<file path="config.mk">
export PLATFORM = asap7
export DESIGN_NAME = jk_drive_sequencer_flat
export DESIGN_NICKNAME = d
export VERILOG_FILES = /design/src/rtl/jk_drive_sequencer_pkg.sv /design/src/rtl/jk_drive_sequencer_if.sv /design/src/rtl/jk_drive_sequencer_fifo.sv /design/src/rtl/jk_drive_sequencer.sv /design/src/flat_wrapper.sv
export SDC_FILE = /design/constraint.sdc
export NUM_CORES = 1
export LEC_CHECK = 0
export ABC_AREA = 1
export BUFFER_PORTS_ARGS = -buffer_cell BUFx2_ASAP7_75t_R
export CORE_ASPECT_RATIO = 1.1
export CORE_MARGIN = 1
export CORE_UTILIZATION = 62
export CORNER = BC
export CTS_CLUSTER_DIAMETER = 5
export CTS_CLUSTER_SIZE = 8
export DETAILED_ROUTE_END_ITERATION = 8
export GPL_ROUTABILITY_DRIVEN = 0
export PLACE_DENSITY = 0.86
export REMOVE_ABC_BUFFERS = 1
export SYNTH_ARGS = -nofsm -noshare
export SYNTH_HDL_FRONTEND = slang
export SYNTH_SLANG_ARGS = --single-unit
</file>
<file path="constraint.sdc">
# times in ps, capacitances in fF
create_clock -name clk -period 285 [get_ports clk]
set_input_delay 0 -clock clk [delete_from_list [all_inputs] [get_ports clk]]
set_output_delay 0 -clock clk [all_outputs]
set_load 5 [all_outputs]
</file>
<file path="src/rtl/jk_drive_sequencer_pkg.sv">
// Shared types and helpers for the JK drive sequencer: FSM states,
// per-bit excitation codes and the excitation function.
package jk_pkg;

    typedef enum logic [1:0] {
        ST_IDLE  = 2'd0,
        ST_DRIVE = 2'd1,
        ST_CHECK = 2'd2,
        ST_ERR   = 2'd3
    } state_e;

    // Per-bit {J,K} codes
    localparam logic [1:0] JK_HOLD = 2'b00;
    localparam logic [1:0] JK_RST  = 2'b01;
    localparam logic [1:0] JK_SET  = 2'b10;
    localparam logic [1:0] JK_TGL  = 2'b11;

    // {J,K} that moves one flop from q to t; toggle_mode uses J=K=1 for any change.
    function automatic logic [1:0] jk_excite(input logic q, input logic t, input logic toggle_mode);
        logic [1:0] code;
        code = JK_HOLD;
        if (q == t) begin
            code = JK_HOLD;
        end else if (toggle_mode) begin
            code = JK_TGL;
        end else if (t) begin
            code = JK_SET;
        end else begin
            code = JK_RST;
        end
        return code;
    endfunction

endpackage

</file>
<file path="src/rtl/jk_drive_sequencer_if.sv">
// Target-word handshake between the pattern source and the sequencer.
interface jk_drive_sequencer_if #(
    parameter int WIDTH = 4
) ();
    logic             tgt_valid;
    logic             tgt_ready;
    logic [WIDTH-1:0] tgt_data;

    modport master (output tgt_valid, output tgt_data, input tgt_ready);
    modport slave  (input tgt_valid, input tgt_data, output tgt_ready);
endinterface

</file>
<file path="src/rtl/jk_drive_sequencer_fifo.sv">
// Synchronous target FIFO; pointers carry one extra bit so full and
// empty are distinguishable when the index bits coincide.
module jk_tgt_fifo #(
    parameter int WIDTH = 4,
    parameter int DEPTH = 4
) (
    input  logic             clk,
    input  logic             rst_n,
    input  logic             push,
    input  logic             pop,
    input  logic [WIDTH-1:0] wdata,
    output logic [WIDTH-1:0] rdata,
    output logic             full,
    output logic             empty
);
    localparam int AW = $clog2(DEPTH);
    localparam logic [AW:0] PTR_ONE = {{AW{1'b0}}, 1'b1};

    logic [WIDTH-1:0] mem_q [DEPTH];
    logic [WIDTH-1:0] mem_d [DEPTH];
    logic [AW:0]      wptr_q, wptr_d;
    logic [AW:0]      rptr_q, rptr_d;
    logic             push_ok_s, pop_ok_s;

    assign empty     = (wptr_q == rptr_q);
    assign full      = (wptr_q[AW] != rptr_q[AW]) && (wptr_q[AW-1:0] == rptr_q[AW-1:0]);
    // A full FIFO refuses a push even when a pop happens in the same cycle.
    assign push_ok_s = push && !full;
    assign pop_ok_s  = pop && !empty;
    assign rdata     = mem_q[rptr_q[AW-1:0]];

    // Next storage contents and pointer values.
    always_comb begin
        mem_d  = mem_q;
        wptr_d = wptr_q;
        rptr_d = rptr_q;
        if (push_ok_s) begin
            mem_d[wptr_q[AW-1:0]] = wdata;
            wptr_d                = wptr_q + PTR_ONE;
        end else begin
            wptr_d = wptr_q;
        end
        if (pop_ok_s) begin
            rptr_d = rptr_q + PTR_ONE;
        end else begin
            rptr_d = rptr_q;
        end
    end

    // Storage and pointer registers with synchronous clear.
    always_ff @(posedge clk) begin
        if (!rst_n) begin
            wptr_q <= {(AW+1){1'b0}};
            rptr_q <= {(AW+1){1'b0}};
            for (int i = 0; i < DEPTH; i++) begin
                mem_q[i] <= {WIDTH{1'b0}};
            end
        end else begin
            wptr_q <= wptr_d;
            rptr_q <= rptr_d;
            mem_q  <= mem_d;
        end
    end

endmodule

</file>
<file path="src/rtl/jk_drive_sequencer.sv">
// Turns a stream of target Q words into one-cycle J/K excitation pulses
// for a JK flop bank, tracks the expected bank state and checks the
// fed-back Q one cycle after each pulse.
module jk_drive_sequencer
    import jk_pkg::*;
#(
    parameter int WIDTH       = 4,
    parameter int DEPTH       = 4,
    parameter int TOGGLE_MODE = 0
) (
    input  logic                 clk,
    input  logic                 rst_n,
    jk_drive_sequencer_if.slave  tgt,
    output logic [WIDTH-1:0]     j,
    output logic [WIDTH-1:0]     k,
    output logic                 jk_valid,
    input  logic [WIDTH-1:0]     q_obs,
    output logic [WIDTH-1:0]     q_model,
    output logic                 busy,
    output logic                 mismatch,
    output logic [WIDTH-1:0]     mis_bits,
    input  logic                 err_clr,
    output logic [15:0]          done_cnt
);
    localparam logic TGL = (TOGGLE_MODE != 0);

    state_e           state_q, state_d;
    logic [WIDTH-1:0] j_q, j_d, k_q, k_d;
    logic             jk_valid_q, jk_valid_d;
    logic [WIDTH-1:0] q_model_q, q_model_d;
    logic             mismatch_q, mismatch_d;
    logic [WIDTH-1:0] mis_bits_q, mis_bits_d;
    logic [15:0]      done_cnt_q, done_cnt_d;
    logic             fifo_full_s, fifo_empty_s, fifo_pop_s;
    logic [WIDTH-1:0] fifo_rdata_s;
    logic [1:0]       exc_s;

    // Held low during reset so nothing is accepted while the FIFO is being cleared.
    assign tgt.tgt_ready = rst_n && !fifo_full_s;

    jk_tgt_fifo #(.WIDTH(WIDTH), .DEPTH(DEPTH)) u_fifo (
        .clk   (clk),
        .rst_n (rst_n),
        .push  (tgt.tgt_valid && tgt.tgt_ready),
        .pop   (fifo_pop_s),
        .wdata (tgt.tgt_data),
        .rdata (fifo_rdata_s),
        .full  (fifo_full_s),
        .empty (fifo_empty_s)
    );

    // Sequencer FSM: pop and excite in IDLE, pulse in DRIVE, verify in CHECK.
    always_comb begin
        state_d    = state_q;
        j_d        = {WIDTH{1'b0}};
        k_d        = {WIDTH{1'b0}};
        jk_valid_d = 1'b0;
        q_model_d  = q_model_q;
        mismatch_d = mismatch_q;
        mis_bits_d = mis_bits_q;
        done_cnt_d = done_cnt_q;
        fifo_pop_s = 1'b0;
        exc_s      = JK_HOLD;
        case (state_q)
            ST_IDLE: begin
                if (!fifo_empty_s) begin
                    fifo_pop_s = 1'b1;
                    for (int i = 0; i < WIDTH; i++) begin
                        exc_s  = jk_excite(q_model_q[i], fifo_rdata_s[i], TGL);
                        j_d[i] = exc_s[1];
                        k_d[i] = exc_s[0];
                    end
                    jk_valid_d = 1'b1;
                    q_model_d  = fifo_rdata_s;
                    state_d    = ST_DRIVE;
                end else begin
                    state_d = ST_IDLE;
                end
            end
            ST_DRIVE: begin
                // The bank samples the pulse at the edge closing this cycle.
                state_d = ST_CHECK;
            end
            ST_CHECK: begin
                if (q_obs == q_model_q) begin
                    done_cnt_d = done_cnt_q + 16'd1;
                    state_d    = ST_IDLE;
                end else begin
                    // Resync to what the bank really holds so later excitations are correct.
                    mismatch_d = 1'b1;
                    mis_bits_d = q_obs ^ q_model_q;
                    q_model_d  = q_obs;
                    state_d    = ST_ERR;
                end
            end
            ST_ERR: begin
                if (err_clr) begin
                    mismatch_d = 1'b0;
                    mis_bits_d = {WIDTH{1'b0}};
                    state_d    = ST_IDLE;
                end else begin
                    state_d = ST_ERR;
                end
            end
            default: begin
                state_d = ST_IDLE;
            end
        endcase
    end

    // State and output registers with synchronous active-low reset.
    always_ff @(posedge clk) begin
        if (!rst_n) begin
            state_q    <= ST_IDLE;
            j_q        <= {WIDTH{1'b0}};
            k_q        <= {WIDTH{1'b0}};
            jk_valid_q <= 1'b0;
            q_model_q  <= {WIDTH{1'b0}};
            mismatch_q <= 1'b0;
            mis_bits_q <= {WIDTH{1'b0}};
            done_cnt_q <= 16'd0;
        end else begin
            state_q    <= state_d;
            j_q        <= j_d;
            k_q        <= k_d;
            jk_valid_q <= jk_valid_d;
            q_model_q  <= q_model_d;
            mismatch_q <= mismatch_d;
            mis_bits_q <= mis_bits_d;
            done_cnt_q <= done_cnt_d;
        end
    end

    assign j        = j_q;
    assign k        = k_q;
    assign jk_valid = jk_valid_q;
    assign q_model  = q_model_q;
    assign mismatch = mismatch_q;
    assign mis_bits = mis_bits_q;
    assign done_cnt = done_cnt_q;
    assign busy     = (state_q != ST_IDLE) || !fifo_empty_s;

endmodule

</file>
<file path="src/flat_wrapper.sv">
// flat-port wrapper written by rule: the top's interface ports become plain ports
module jk_drive_sequencer_flat import jk_pkg::*;
#(
    parameter int WIDTH       = 4,
    parameter int DEPTH       = 4,
    parameter int TOGGLE_MODE = 0
)
  (clk, rst_n, j, k, jk_valid, q_obs, q_model, busy, mismatch, mis_bits, err_clr, done_cnt, tgt_tgt_valid, tgt_tgt_data, tgt_tgt_ready);
  jk_drive_sequencer_if #(.WIDTH(WIDTH)) tgt_i ();
  input  logic clk;
  input  logic rst_n;
  output logic [WIDTH-1:0] j;
  output logic [WIDTH-1:0] k;
  output logic jk_valid;
  input  logic [WIDTH-1:0] q_obs;
  output logic [WIDTH-1:0] q_model;
  output logic busy;
  output logic mismatch;
  output logic [WIDTH-1:0] mis_bits;
  input  logic err_clr;
  output logic [15:0] done_cnt;
  input wire logic [$bits(tgt_i.tgt_valid)-1:0] tgt_tgt_valid;
  input wire logic [$bits(tgt_i.tgt_data)-1:0] tgt_tgt_data;
  output wire logic [$bits(tgt_i.tgt_ready)-1:0] tgt_tgt_ready;
  assign tgt_i.tgt_valid = tgt_tgt_valid;
  assign tgt_i.tgt_data = tgt_tgt_data;
  assign tgt_tgt_ready = tgt_i.tgt_ready;
  jk_drive_sequencer #(.WIDTH(WIDTH), .DEPTH(DEPTH), .TOGGLE_MODE(TOGGLE_MODE)) u_core (.clk(clk), .rst_n(rst_n), .tgt(tgt_i), .j(j), .k(k), .jk_valid(jk_valid), .q_obs(q_obs), .q_model(q_model), .busy(busy), .mismatch(mismatch), .mis_bits(mis_bits), .err_clr(err_clr), .done_cnt(done_cnt));
endmodule
</file>
==> flow_summary.yaml, run 1 <==
die:
  rows: 34
  start_util_pct: 64.07
  die_height_um: 11.44
  coreArea_um2: 78.32
  io_pins: 48
  die_area_um2: 121.0
  die_w_um: 10.58
yosys:
  yosys-top-cells-area: "DFFHQNx1 (34%), NOR2x1 (8.7%), AOI21x1 (8.6%), NAND2x1 (8.0%), NAND3x1 (7.7%)"
  ys_seq_area_share_pct: 33.70
  synth_seq_cells: 58
  yosys_warnings: 1
  avgSynthCellArea_um2: 0.1227
  netlist_area_um2: 50.18
  synth_top_area_share_pct: 33.70
  synth_cell_types: 27
  synth_cells: 409
  yosysTopAreaCell: "DFFHQNx1"
sta:
  finalCriticalPeriod_ps: 213.6
  skew_ps: 3.498
  final-hold-violation-count: 0
  rsz0062_at_grt: "no"
  clock.fmax_mhz: 4683
  min_period_over_period_pct: 74.93
  setup_viol_count_final: 0
  setup-tns-final_ps: 0
  slew_viol_final: 0
  slew_headroom_pct: 66.44
  worstMarginPinSlew_ps: 107.4
route:
  vias: 3353
  via_per_inst: 6.130
  drtAntennaViolNets: 0
  initialDrtViolationCount: 40
  routedWlPerCell_um: 1.453
  drc: 0
  drt_pre_antenna_iters: 4
  wl_um: 795
setup_path:
  cp_max_fo: 19
  worstSetupStartpointType: "flip-flop"
  timing.rr.start: "u_core.u_fifo.rptr_q[1]$_SDFFE_PN0P_"
  arrival_ps: 246
  critical_path_class: "flip-flop to flip-flop"
  cp-end-kind: "flip-flop"
  critical_path_required_ps: 317
  crit_start: "u_core.u_fifo.rptr_q[1]$_SDFFE_PN0P_"
pwr:
  power.total_w: 0.0009273
  switchingPower_w: 0.0003565
  power_density_nw_per_um2: 16260
  p_clk_share_pct: 22.4
  power.internal_w: 0.0005708
  pwr-share-comb_pct: 36.7
  peakVddDrop_v: 0.004513
  p_sw_share_pct: 38.44
  p_seq_share_pct: 40.9
  p_leak_nw: 34.60
clock_network:
  cts_tree: "done"
  htreeDepth: 3
  clkTransAtPathRegs_ps: 22
  clock_tree.buffer_depth: 2
  clock-sinks: 58
  insertion_delay_ps: 44
  root_buffer: "BUFx2"
  ctsResizeCount: 0
  numCtsBuffers: 9
cells_and_area:
  n_antenna_cell: 0
  layout_common_cells: "BUFx2 (79), INVx1 (70), DFFHQNx1 (58)"
  fin_nets: 487
  postLayoutCoreUtil_pct: 72.82
  drive_gt1_share_pct: 25.47
  layout_commonest_cell: "BUFx2"
  area_growth_pct: 13.66
run:
  drv_cap: 0
min_path:
  hold_class: "primary input to flip-flop"
  hp-start: "rst_n"
grt:
  grt_pass1_vias: 3218
  grt_pass1_wl_um: 1358
  overflow: 0
  grt_start_max_net_pins: 34
  grt_util_all_layers_pct: 8.510
place:
  dp_hpwl_um: 588.9
  portBuffers: 47
status:
  status: "finished clean"
## timing repair
action                                 in CTS  in global routing
setup buffers                               0                  0
hold buffers                               21                  1
endpoints found under the hold margin      40                  1
## power groups by stage
| stage | sequential (W) | combinational (W) | clock, W |
|---|---|---|---|
| global placement | 0.000391 | 0.000332 | 0 |
| detailed placement | 0.000392 | 0.000334 | 0 |
| floorplan | 0.000390 | 0.000277 | 0 |
| CTS | 0.000379 | 0.000342 | 0.000208 |
| finish | 0.000379 | 0.000341 | 0.000207 |
| global route | 0.000381 | 0.000355 | 0.000218 |
## state kept, by name (all words and copies together), names as in the netlist
| register | cells |
|---|---|
| u_core.q_model | 4 |
| u_core.u_fifo.rptr_q | 3 |
| u_core.u_fifo.mem_q | 16 |
| u_core.state_q | 2 |
| u_core.jk_valid | 1 |
| u_core.u_fifo.wptr_q | 3 |
| u_core.mis_bits | 4 |
| u_core.mismatch | 1 |
| u_core.done_cnt | 16 |
| u_core.j | 4 |
| u_core.k | 4 |
## area by class of cell
cell class                 count  area (µm²)
clock buffer                  14       1.312
clock inverter                 1     0.07290
inverter                      73       3.266
multi-input combinational    261       28.20
sequential                    58       16.91
fill                         408       21.29
tap                           68       1.983
timing repair buffer          72       5.293
## worst paths after layout
kind                                                            end  slack (ps)  depth (start not counted)
worst max-delay path            u_core.u_fifo.mem_q[7]$_SDFFE_PN0P_          71                          6
worst min-delay path               u_core.done_cnt[13]$_SDFFE_PN0P_           3                          4
worst max register to register  u_core.u_fifo.mem_q[7]$_SDFFE_PN0P_          71                          6
worst min register to register               u_core.j[1]$_SDFF_PP0_          40                          1
## synth_stat cells
cell,count
AND2x2,9
AND3x1,15
AND4x1,1
AO21x1,16
AOI21x1,37
BUFx12f,1
BUFx2,10
BUFx3,1
BUFx6f,5
DFFHQNx1,58
INVx1,70
INVx2,1
INVx3,2
NAND2x1,46
NAND2x2,1
NAND3x1,24
NOR2x1,50
NOR2x2,1
NOR3x1,2
OA21x2,7
OAI21x1,30
OAI22x1,4
OR2x2,2
OR3x1,2
XNOR2x2,4
XOR2x1,2
XOR2x2,8
## per-layer routing
metal / wire length (µm) / GRT usage [%] / vias up
M1: - / - / 1411
M2: 307 / 18.03 / 1760
M3: 400 / 17.57 / 147
M4: 63 / 2.827 / 35
M5: 25 / 2.915 / 0
M6: 0 / 0 / 0
M7: 0 / 0 / -
## metrics by stage
stage                     worst slack (ps)  hold WS, ps  instances  cell area [µm²]
after floorplan                      47.13      -0.9339        392            48.38
after detailed placement             73.72        29.16        510            54.05
after CTS                            72.20       0.2772        546            56.96
after global placement               76.18        28.97        510            54.05
after global routing                 65.84        1.381        547            57.04
final                                71.44        2.530        547            57.04
## logic make-up after synthesis
logic type | synth area share, %
DFF | 33.70
buffers and inverters | 10.11
xor gates and xnor gates | 4.532
AOI/OAI and AO/OA | 20.95
and+or+nand+nor | 30.71
## critical path, cell delays in order, from the launching register on
cell and delay (ps):
DFFHQNx1 67, XNOR2x2 34, NAND2x1 14, OAI21x1 12, NOR2x2 46, NAND3x1 14, AOI21x1 11
Note: power is estimated with default switching activity, not from simulation.
==> inputs of run 2 (changes only) <==
--- a/config.mk
+++ b/config.mk
@@ -5,17 +5,17 @@
 export SDC_FILE = /design/constraint.sdc
 export NUM_CORES = 1
 export LEC_CHECK = 0
-export ABC_AREA = 1
+export ABC_AREA = 0
 export BUFFER_PORTS_ARGS = -buffer_cell BUFx2_ASAP7_75t_R
 export CORE_ASPECT_RATIO = 1.1
 export CORE_MARGIN = 1
-export CORE_UTILIZATION = 62
+export CORE_UTILIZATION = 57
 export CORNER = BC
 export CTS_CLUSTER_DIAMETER = 5
 export CTS_CLUSTER_SIZE = 8
 export DETAILED_ROUTE_END_ITERATION = 8
 export GPL_ROUTABILITY_DRIVEN = 0
-export PLACE_DENSITY = 0.86
+export PLACE_DENSITY = 0.81
 export REMOVE_ABC_BUFFERS = 1
 export SYNTH_ARGS = -nofsm -noshare
 export SYNTH_HDL_FRONTEND = slang
==> constraint.sdc (replaced) <==
# times in ps, capacitances in fF
create_clock -name clk -period 200 [get_ports clk]
set_input_delay 0 -clock clk [delete_from_list [all_inputs] [get_ports clk]]
set_output_delay 0 -clock clk [all_outputs]
set_load 5 [all_outputs]
==> flow_summary.yaml, run 2 <==
sta:
  worstMarginPinSlew_ps: 60.16
  rsz0062_at_grt: "yes"
  worst_slack_ps: -0.7045
  min_period_over_period_pct: 100.4
  final-hold-violation-count: 0
  skew_ps: 3.592
  slew_headroom_pct: 81.20
  finalCriticalPeriod_ps: 200.7
  setup-tns-final_ps: -0.7045
  slew_viol_final: 0
  clock.fmax_mhz: 4982
  setup_viol_count_final: 1
cells_and_area:
  area_growth_pct: 24.83
  layoutNonFillerInstCount: 477
  drive_gt1_share_pct: 45.28
  finalInstanceArea_um2: 50.94
  fin_nets: 420
  n_antenna_cell: 0
  layout_common_cells: "BUFx2 (85), DFFHQNx1 (58), INVx1 (52)"
  layout_commonest_cell: "BUFx2"
clock_network:
  clkTransAtPathRegs_ps: 24
  cts_tree: "done"
  htreeDepth: 3
  root_buffer: "BUFx2"
  numCtsBuffers: 9
  insertion_delay_ps: 44
  clock-sinks: 58
  clock_tree.buffer_depth: 2
route:
  maxUsedRoutingLayer: "M5"
  wl_um: 723
  drt_pre_antenna_iters: 3
  via_per_inst: 6.277
  drc: 0
  initialDrtViolationCount: 48
  m2Wirelength_um: 261
  m3WireLength_um: 378
  vias: 2994
  dr_wl_m4_um: 57
  drtAntennaViolNets: 0
  routedWlPerCell_um: 1.516
yosys:
  synth_comb_area_leader: "simple AND/OR/NAND/NOR gates"
  synth_compound_area_share_pct: 16.15
  synth_cell_types: 29
  synth_most_common_cell: "DFFHQNx1"
  async_reset_ff_share_pct: 0
  synth_xor_area_share_pct: 8.896
  yosys-top-cells-area: "DFFHQNx1 (41%), OA211x2 (8.3%), NAND2x1 (6.9%), INVx1 (5.6%), AND3x1 (4.3%)"
  synth_top_area_share_pct: 41.44
  synth_commonest_cells: "DFFHQNx1 (58), INVx1 (52), NAND2x1 (32), OA211x2 (29), AND3x1 (20)"
  ys_seq_area_share_pct: 41.44
  synth_fa_ha_area_share_pct: 0
  avgSynthCellArea_um2: 0.1300
  yosys_warnings: 1
  synth-simple-area-share_pct: 25.26
  yosysTopAreaCell: "DFFHQNx1"
  synth_cells: 314
  netlist_area_um2: 40.81
  synth-main-ff-cell: "DFFHQNx1"
  synth_seq_cells: 58
place:
  dp.cells: 430
  dp_hpwl_um: 537.2
  portBuffers: 47
  place_ws_ps: 2.449
  placed_area_um2: 46.73
die:
  rows: 32
  start_util_pct: 59.10
  die_w_um: 10.07
  io_pins: 48
  coreArea_um2: 69.05
  die_height_um: 10.87
  die_area_um2: 109.5
setup_path:
  crit_buf_inv: 0
  path_cells: "OR3x1 > OR4x1 > OR4x2 > OR3x1 > AOI21x1"
  r2r_end: "u_core.done_cnt[14]$_SDFFE_PN0P_"
  arrival_ps: 233
  timing.rr.start: "u_core.done_cnt[3]$_SDFFE_PN0P_"
  cp_common_cell: "OR3x1"
  max_stage_delay_ps: 44
  cp_max_fo: 6
  cp_slowest_cell: "DFFHQNx1"
  r2r_setup_slack_ps: -0.7
  ff2ff_path_depth: 5
  critical_path_class: "flip-flop to flip-flop"
  cp_top_family: "simple AND/OR/NAND/NOR gates"
  cp-end-kind: "flip-flop"
  critical_path_required_ps: 232
  worstSetupStartpointType: "flip-flop"
grt:
  grt_pass1_vias: 2747
  overflow: 0
  grt_start_max_net_pins: 50
  grt_util_all_layers_pct: 8.224
  grt_pass1_wl_um: 1174
min_path:
  hold_depth: 4
  hold_class: "primary input to flip-flop"
  hp-start: "rst_n"
  min_to: "u_core.done_cnt[6]$_SDFFE_PN0P_"
pwr:
  p_leak_nw: 34.29
  power_density_nw_per_um2: 29340
  peakVddDrop_v: 0.006840
run:
  drv_cap: 0
status:
  status: "finished with violations"
  violations: "setup timing"
[run 2: cell count changes in the layout (fill, tap and decap cells not counted), sizes merged, moves of 11 or more]
cell	before	now
NAND3	24	0
OAI21	30	11
NOR2	51	10
BUF	86	111
NAND2	47	33
OA211	0	29
AOI21	37	7
XNOR2	4	15
INV	74	54
OR4	0	12
[run 2: cells by family after synthesis]
family / after synthesis
xor gates and xnor gates: 22
and+or+nand+nor: 111
buffers and inverters: 66
DFF: 58
AOI/OAI and AO/OA: 57
[run 2: per-layer routing]
metal,track usage (%),up-vias
M7,0,-
M4,3.015,41
M1,-,1229
M2,16.44,1582
M3,17.58,142
M5,2.815,0
M6,0,0
[run 2: worst min-delay path, cell delays in order]
cell and delay (ps):
BUFx2 10, BUFx2 14, BUFx6f 21, AND3x1 16
[run 2: how the worst max path moves through the flow]
stage | slack, ps | start | end | cells past startpoint
floorplan | -34 | u_core.u_fifo.rptr_q[1]$_SDFFE_PN0P_ | u_core.u_fifo.wptr_q[2]$_SDFFE_PN0P_ | 5
global placement | 5 | u_core.done_cnt[3]$_SDFFE_PN0P_ | u_core.done_cnt[15]$_SDFFE_PN0P_ | 5
detailed placement | 2 | u_core.done_cnt[3]$_SDFFE_PN0P_ | u_core.done_cnt[15]$_SDFFE_PN0P_ | 5
CTS | 2 | u_core.done_cnt[3]$_SDFFE_PN0P_ | u_core.done_cnt[14]$_SDFFE_PN0P_ | 5
global route | -7 | u_core.done_cnt[3]$_SDFFE_PN0P_ | u_core.done_cnt[14]$_SDFFE_PN0P_ | 5
finish | -0.7 | u_core.done_cnt[3]$_SDFFE_PN0P_ | u_core.done_cnt[14]$_SDFFE_PN0P_ | 5
[run 2: repair_timing]
item / CTS / global route
resized for setup: 0 / 1
setup endpoints to repair: 1 / 3
pin swaps: 1 / 5
hold buffers: 25 / 3
setup buffers: 0 / 3
endpoints found under the hold margin: 36 / 12
[run 2: metrics by stage]
stage	util [%]	hold WS, ps	power [W]
after floorplan	-	-0.5375	0.0009889
after CTS	73.06	0.07410	0.001497
final	73.78	7.682	0.001495
after global routing	73.78	6.459	0.001535
after detailed placement	67.67	21.69	0.001120
after global placement	67.67	22.01	0.001115
[run 2: layout make-up]
type,instances,area [µm²]
Clock inverter,2,0.1458
Multi-Input combinational cell,190,20.54
Clock buffer,14,1.750
Fill cell,374,18.11
Timing Repair Buffer,97,7.450
Tap cell,64,1.866
Inverter,52,2.274
Sequential cell,58,16.91
[run 2: report_power, final]
group	internal [W]	switching, W
clock network	0.000216	0.000167
registers	0.000521	0.0000340
logic	0.000252	0.000305
total	0.000989	0.000506
==> inputs of run 3 (changes only) <==
--- a/config.mk
+++ b/config.mk
@@ -7,7 +7,6 @@
 export LEC_CHECK = 0
 export ABC_AREA = 0
 export BUFFER_PORTS_ARGS = -buffer_cell BUFx2_ASAP7_75t_R
-export CORE_ASPECT_RATIO = 1.1
 export CORE_MARGIN = 1
 export CORE_UTILIZATION = 57
 export CORNER = BC
==> flow_summary.yaml, run 3 (synthesized netlist as in run 2, its figures left out) <==
status:
  status: "finished clean"
clock_network:
  cts_tree: "done"
  clkTransAtPathRegs_ps: 23
  root_buffer: "BUFx2"
  htreeDepth: 3
  clock_tree.buffer_depth: 2
  numCtsBuffers: 9
  clock-sinks: 58
  insertion_delay_ps: 44
die:
  die_height_um: 10.46
  die_w_um: 10.46
  io_pins: 48
  rows: 31
  coreArea_um2: 70.51
  start_util_pct: 57.88
  die_area_um2: 109.4
setup_path:
  r2r_setup_slack_ps: 2
  cp_slowest_cell: "OR4x2"
  critical_path_class: "flip-flop to flip-flop"
  critical_path_required_ps: 232
  crit_start: "u_core.done_cnt[3]$_SDFFE_PN0P_"
  worstSetupStartpointType: "flip-flop"
  cp_max_fo: 6
  r2r_end: "u_core.done_cnt[14]$_SDFFE_PN0P_"
  max_stage_delay_ps: 43
  cp-end-kind: "flip-flop"
  cp_common_cell: "OR3x1"
  arrival_ps: 230
  crit_end: "u_core.done_cnt[14]$_SDFFE_PN0P_"
  timing.rr.start: "u_core.done_cnt[3]$_SDFFE_PN0P_"
  ff2ff_path_depth: 5
  path_cells: "OR3x1 > OR4x1 > OR4x2 > OR3x1 > AOI21x1"
place:
  dp_hpwl_um: 520.9
  dp.cells: 428
  place_ws_ps: 1.365
  portBuffers: 47
cells_and_area:
  layoutNonFillerInstCount: 480
  n_antenna_cell: 0
  nFillCells: 368
  postLayoutCoreUtil_pct: 73.04
  layout_commonest_cell: "BUFx2"
  fin_nets: 425
  drive_gt1_share_pct: 46.17
  layout_common_cells: "BUFx2 (87), DFFHQNx1 (58), INVx1 (52)"
  area_growth_pct: 26.19
sta:
  setup_viol_count_final: 0
  rsz0062_at_grt: "yes"
  clock.fmax_mhz: 5057
  skew_ps: 3.206
  final-hold-violation-count: 0
  min_period_over_period_pct: 98.88
  slew_viol_final: 0
  slew_headroom_pct: 76.70
  worst_slack_ps: 2.247
  setup-tns-final_ps: 0
  finalCriticalPeriod_ps: 197.8
  worstMarginPinSlew_ps: 74.57
route:
  wl_um: 740
  via_per_inst: 6.298
  vias: 3023
  drc: 0
  drtAntennaViolNets: 0
  initialDrtViolationCount: 58
  routedWlPerCell_um: 1.542
  drt_pre_antenna_iters: 4
pwr:
  power_density_nw_per_um2: 29940
  peakVddDrop_v: 0.006947
  p_leak_nw: 35.03
  power.total_w: 0.001542
grt:
  grt_start_max_net_pins: 50
  grt_pass1_wl_um: 1229
  grt_util_all_layers_pct: 8.546
  grt_pass1_vias: 2887
  overflow: 0
run:
  drv_cap: 0
min_path:
  hold_class: "primary input to flip-flop"
[run 3: changes by cell type in the layout (fill, tap and decap cells not counted)]
cell    change
BUFx12      +1
BUFx2       +2
BUFx3       +2
BUFx4f      +1
INVx3       -1
OR4x1       -1
OR4x2       +1
[run 3: routing by layer]
| layer | vias to the layer above | track usage [%] | wire length, µm |
|---|---|---|---|
| M1 | 1241 | - | - |
| M2 | 1592 | 18.05 | 277 |
| M3 | 148 | 17.18 | 376 |
| M4 | 42 | 2.608 | 57 |
| M5 | 0 | 3.824 | 29 |
| M6 | 0 | 0 | 0 |
| M7 | - | 0 | 0 |
[run 3: critical path: cells and delay by family, from the launching register on]
family	cells	cell delay [ps]
DFF	1	41
AOI/OAI and AO/OA	1	9
and+or+nand+nor	4	133
[run 3: power breakdown]
part | switching, W | leakage, nW | internal, W | total [W]
clock network | 0.000168 | 1.76 | 0.000253 | 0.000421
registers | 0.0000345 | 9.52 | 0.000521 | 0.000556
logic | 0.000310 | 23.8 | 0.000256 | 0.000566
total | 0.000512 | 35.0 | 0.00103 | 0.00154
[run 3: how the worst min path moves through the flow]
stage / startpoint / to / cells after the start
after detailed placement: err_clr / u_core.state_q[0]$_SDFF_PN0_ / 3
after CTS: err_clr / u_core.state_q[0]$_SDFF_PN0_ / 6
after global placement: err_clr / u_core.state_q[0]$_SDFF_PN0_ / 3
after global routing: err_clr / u_core.state_q[0]$_SDFF_PN0_ / 6
after floorplan: rst_n / u_core.done_cnt[0]$_SDFFE_PN0P_ / 1
final: err_clr / u_core.state_q[0]$_SDFF_PN0_ / 6
[run 3: through the flow]
stage | hold slack [ps] | cell area [µm²]
2_1_floorplan | -0.5375 | 39.72
3_3_place_gp | 22.32 | 46.67
3_5_place_dp | 22.33 | 46.67
4_1_cts | 5.453 | 51.03
5_1_grt | 5.281 | 51.50
6_report | 6.684 | 51.50
[run 3: final cells by class]
cell class                 count  area, µm²  area share [%]
clock inverter                 1    0.07290          0.1416
multi-input combinational    190      20.56           39.92
inverter                      52      2.274           4.417
timing repair buffer         102      7.844           15.23
sequential                    58      16.91           32.84
clock buffer                  15      2.027           3.935
tap                           62      1.808           3.511
[run 3: timing repair]
item,CTS,global route
gates resized for setup,0,2
hold buffers,31,0
pin swaps,3,4
hold endpoints to repair,38,0
endpoints found under the setup margin,1,6
setup buffers,0,5
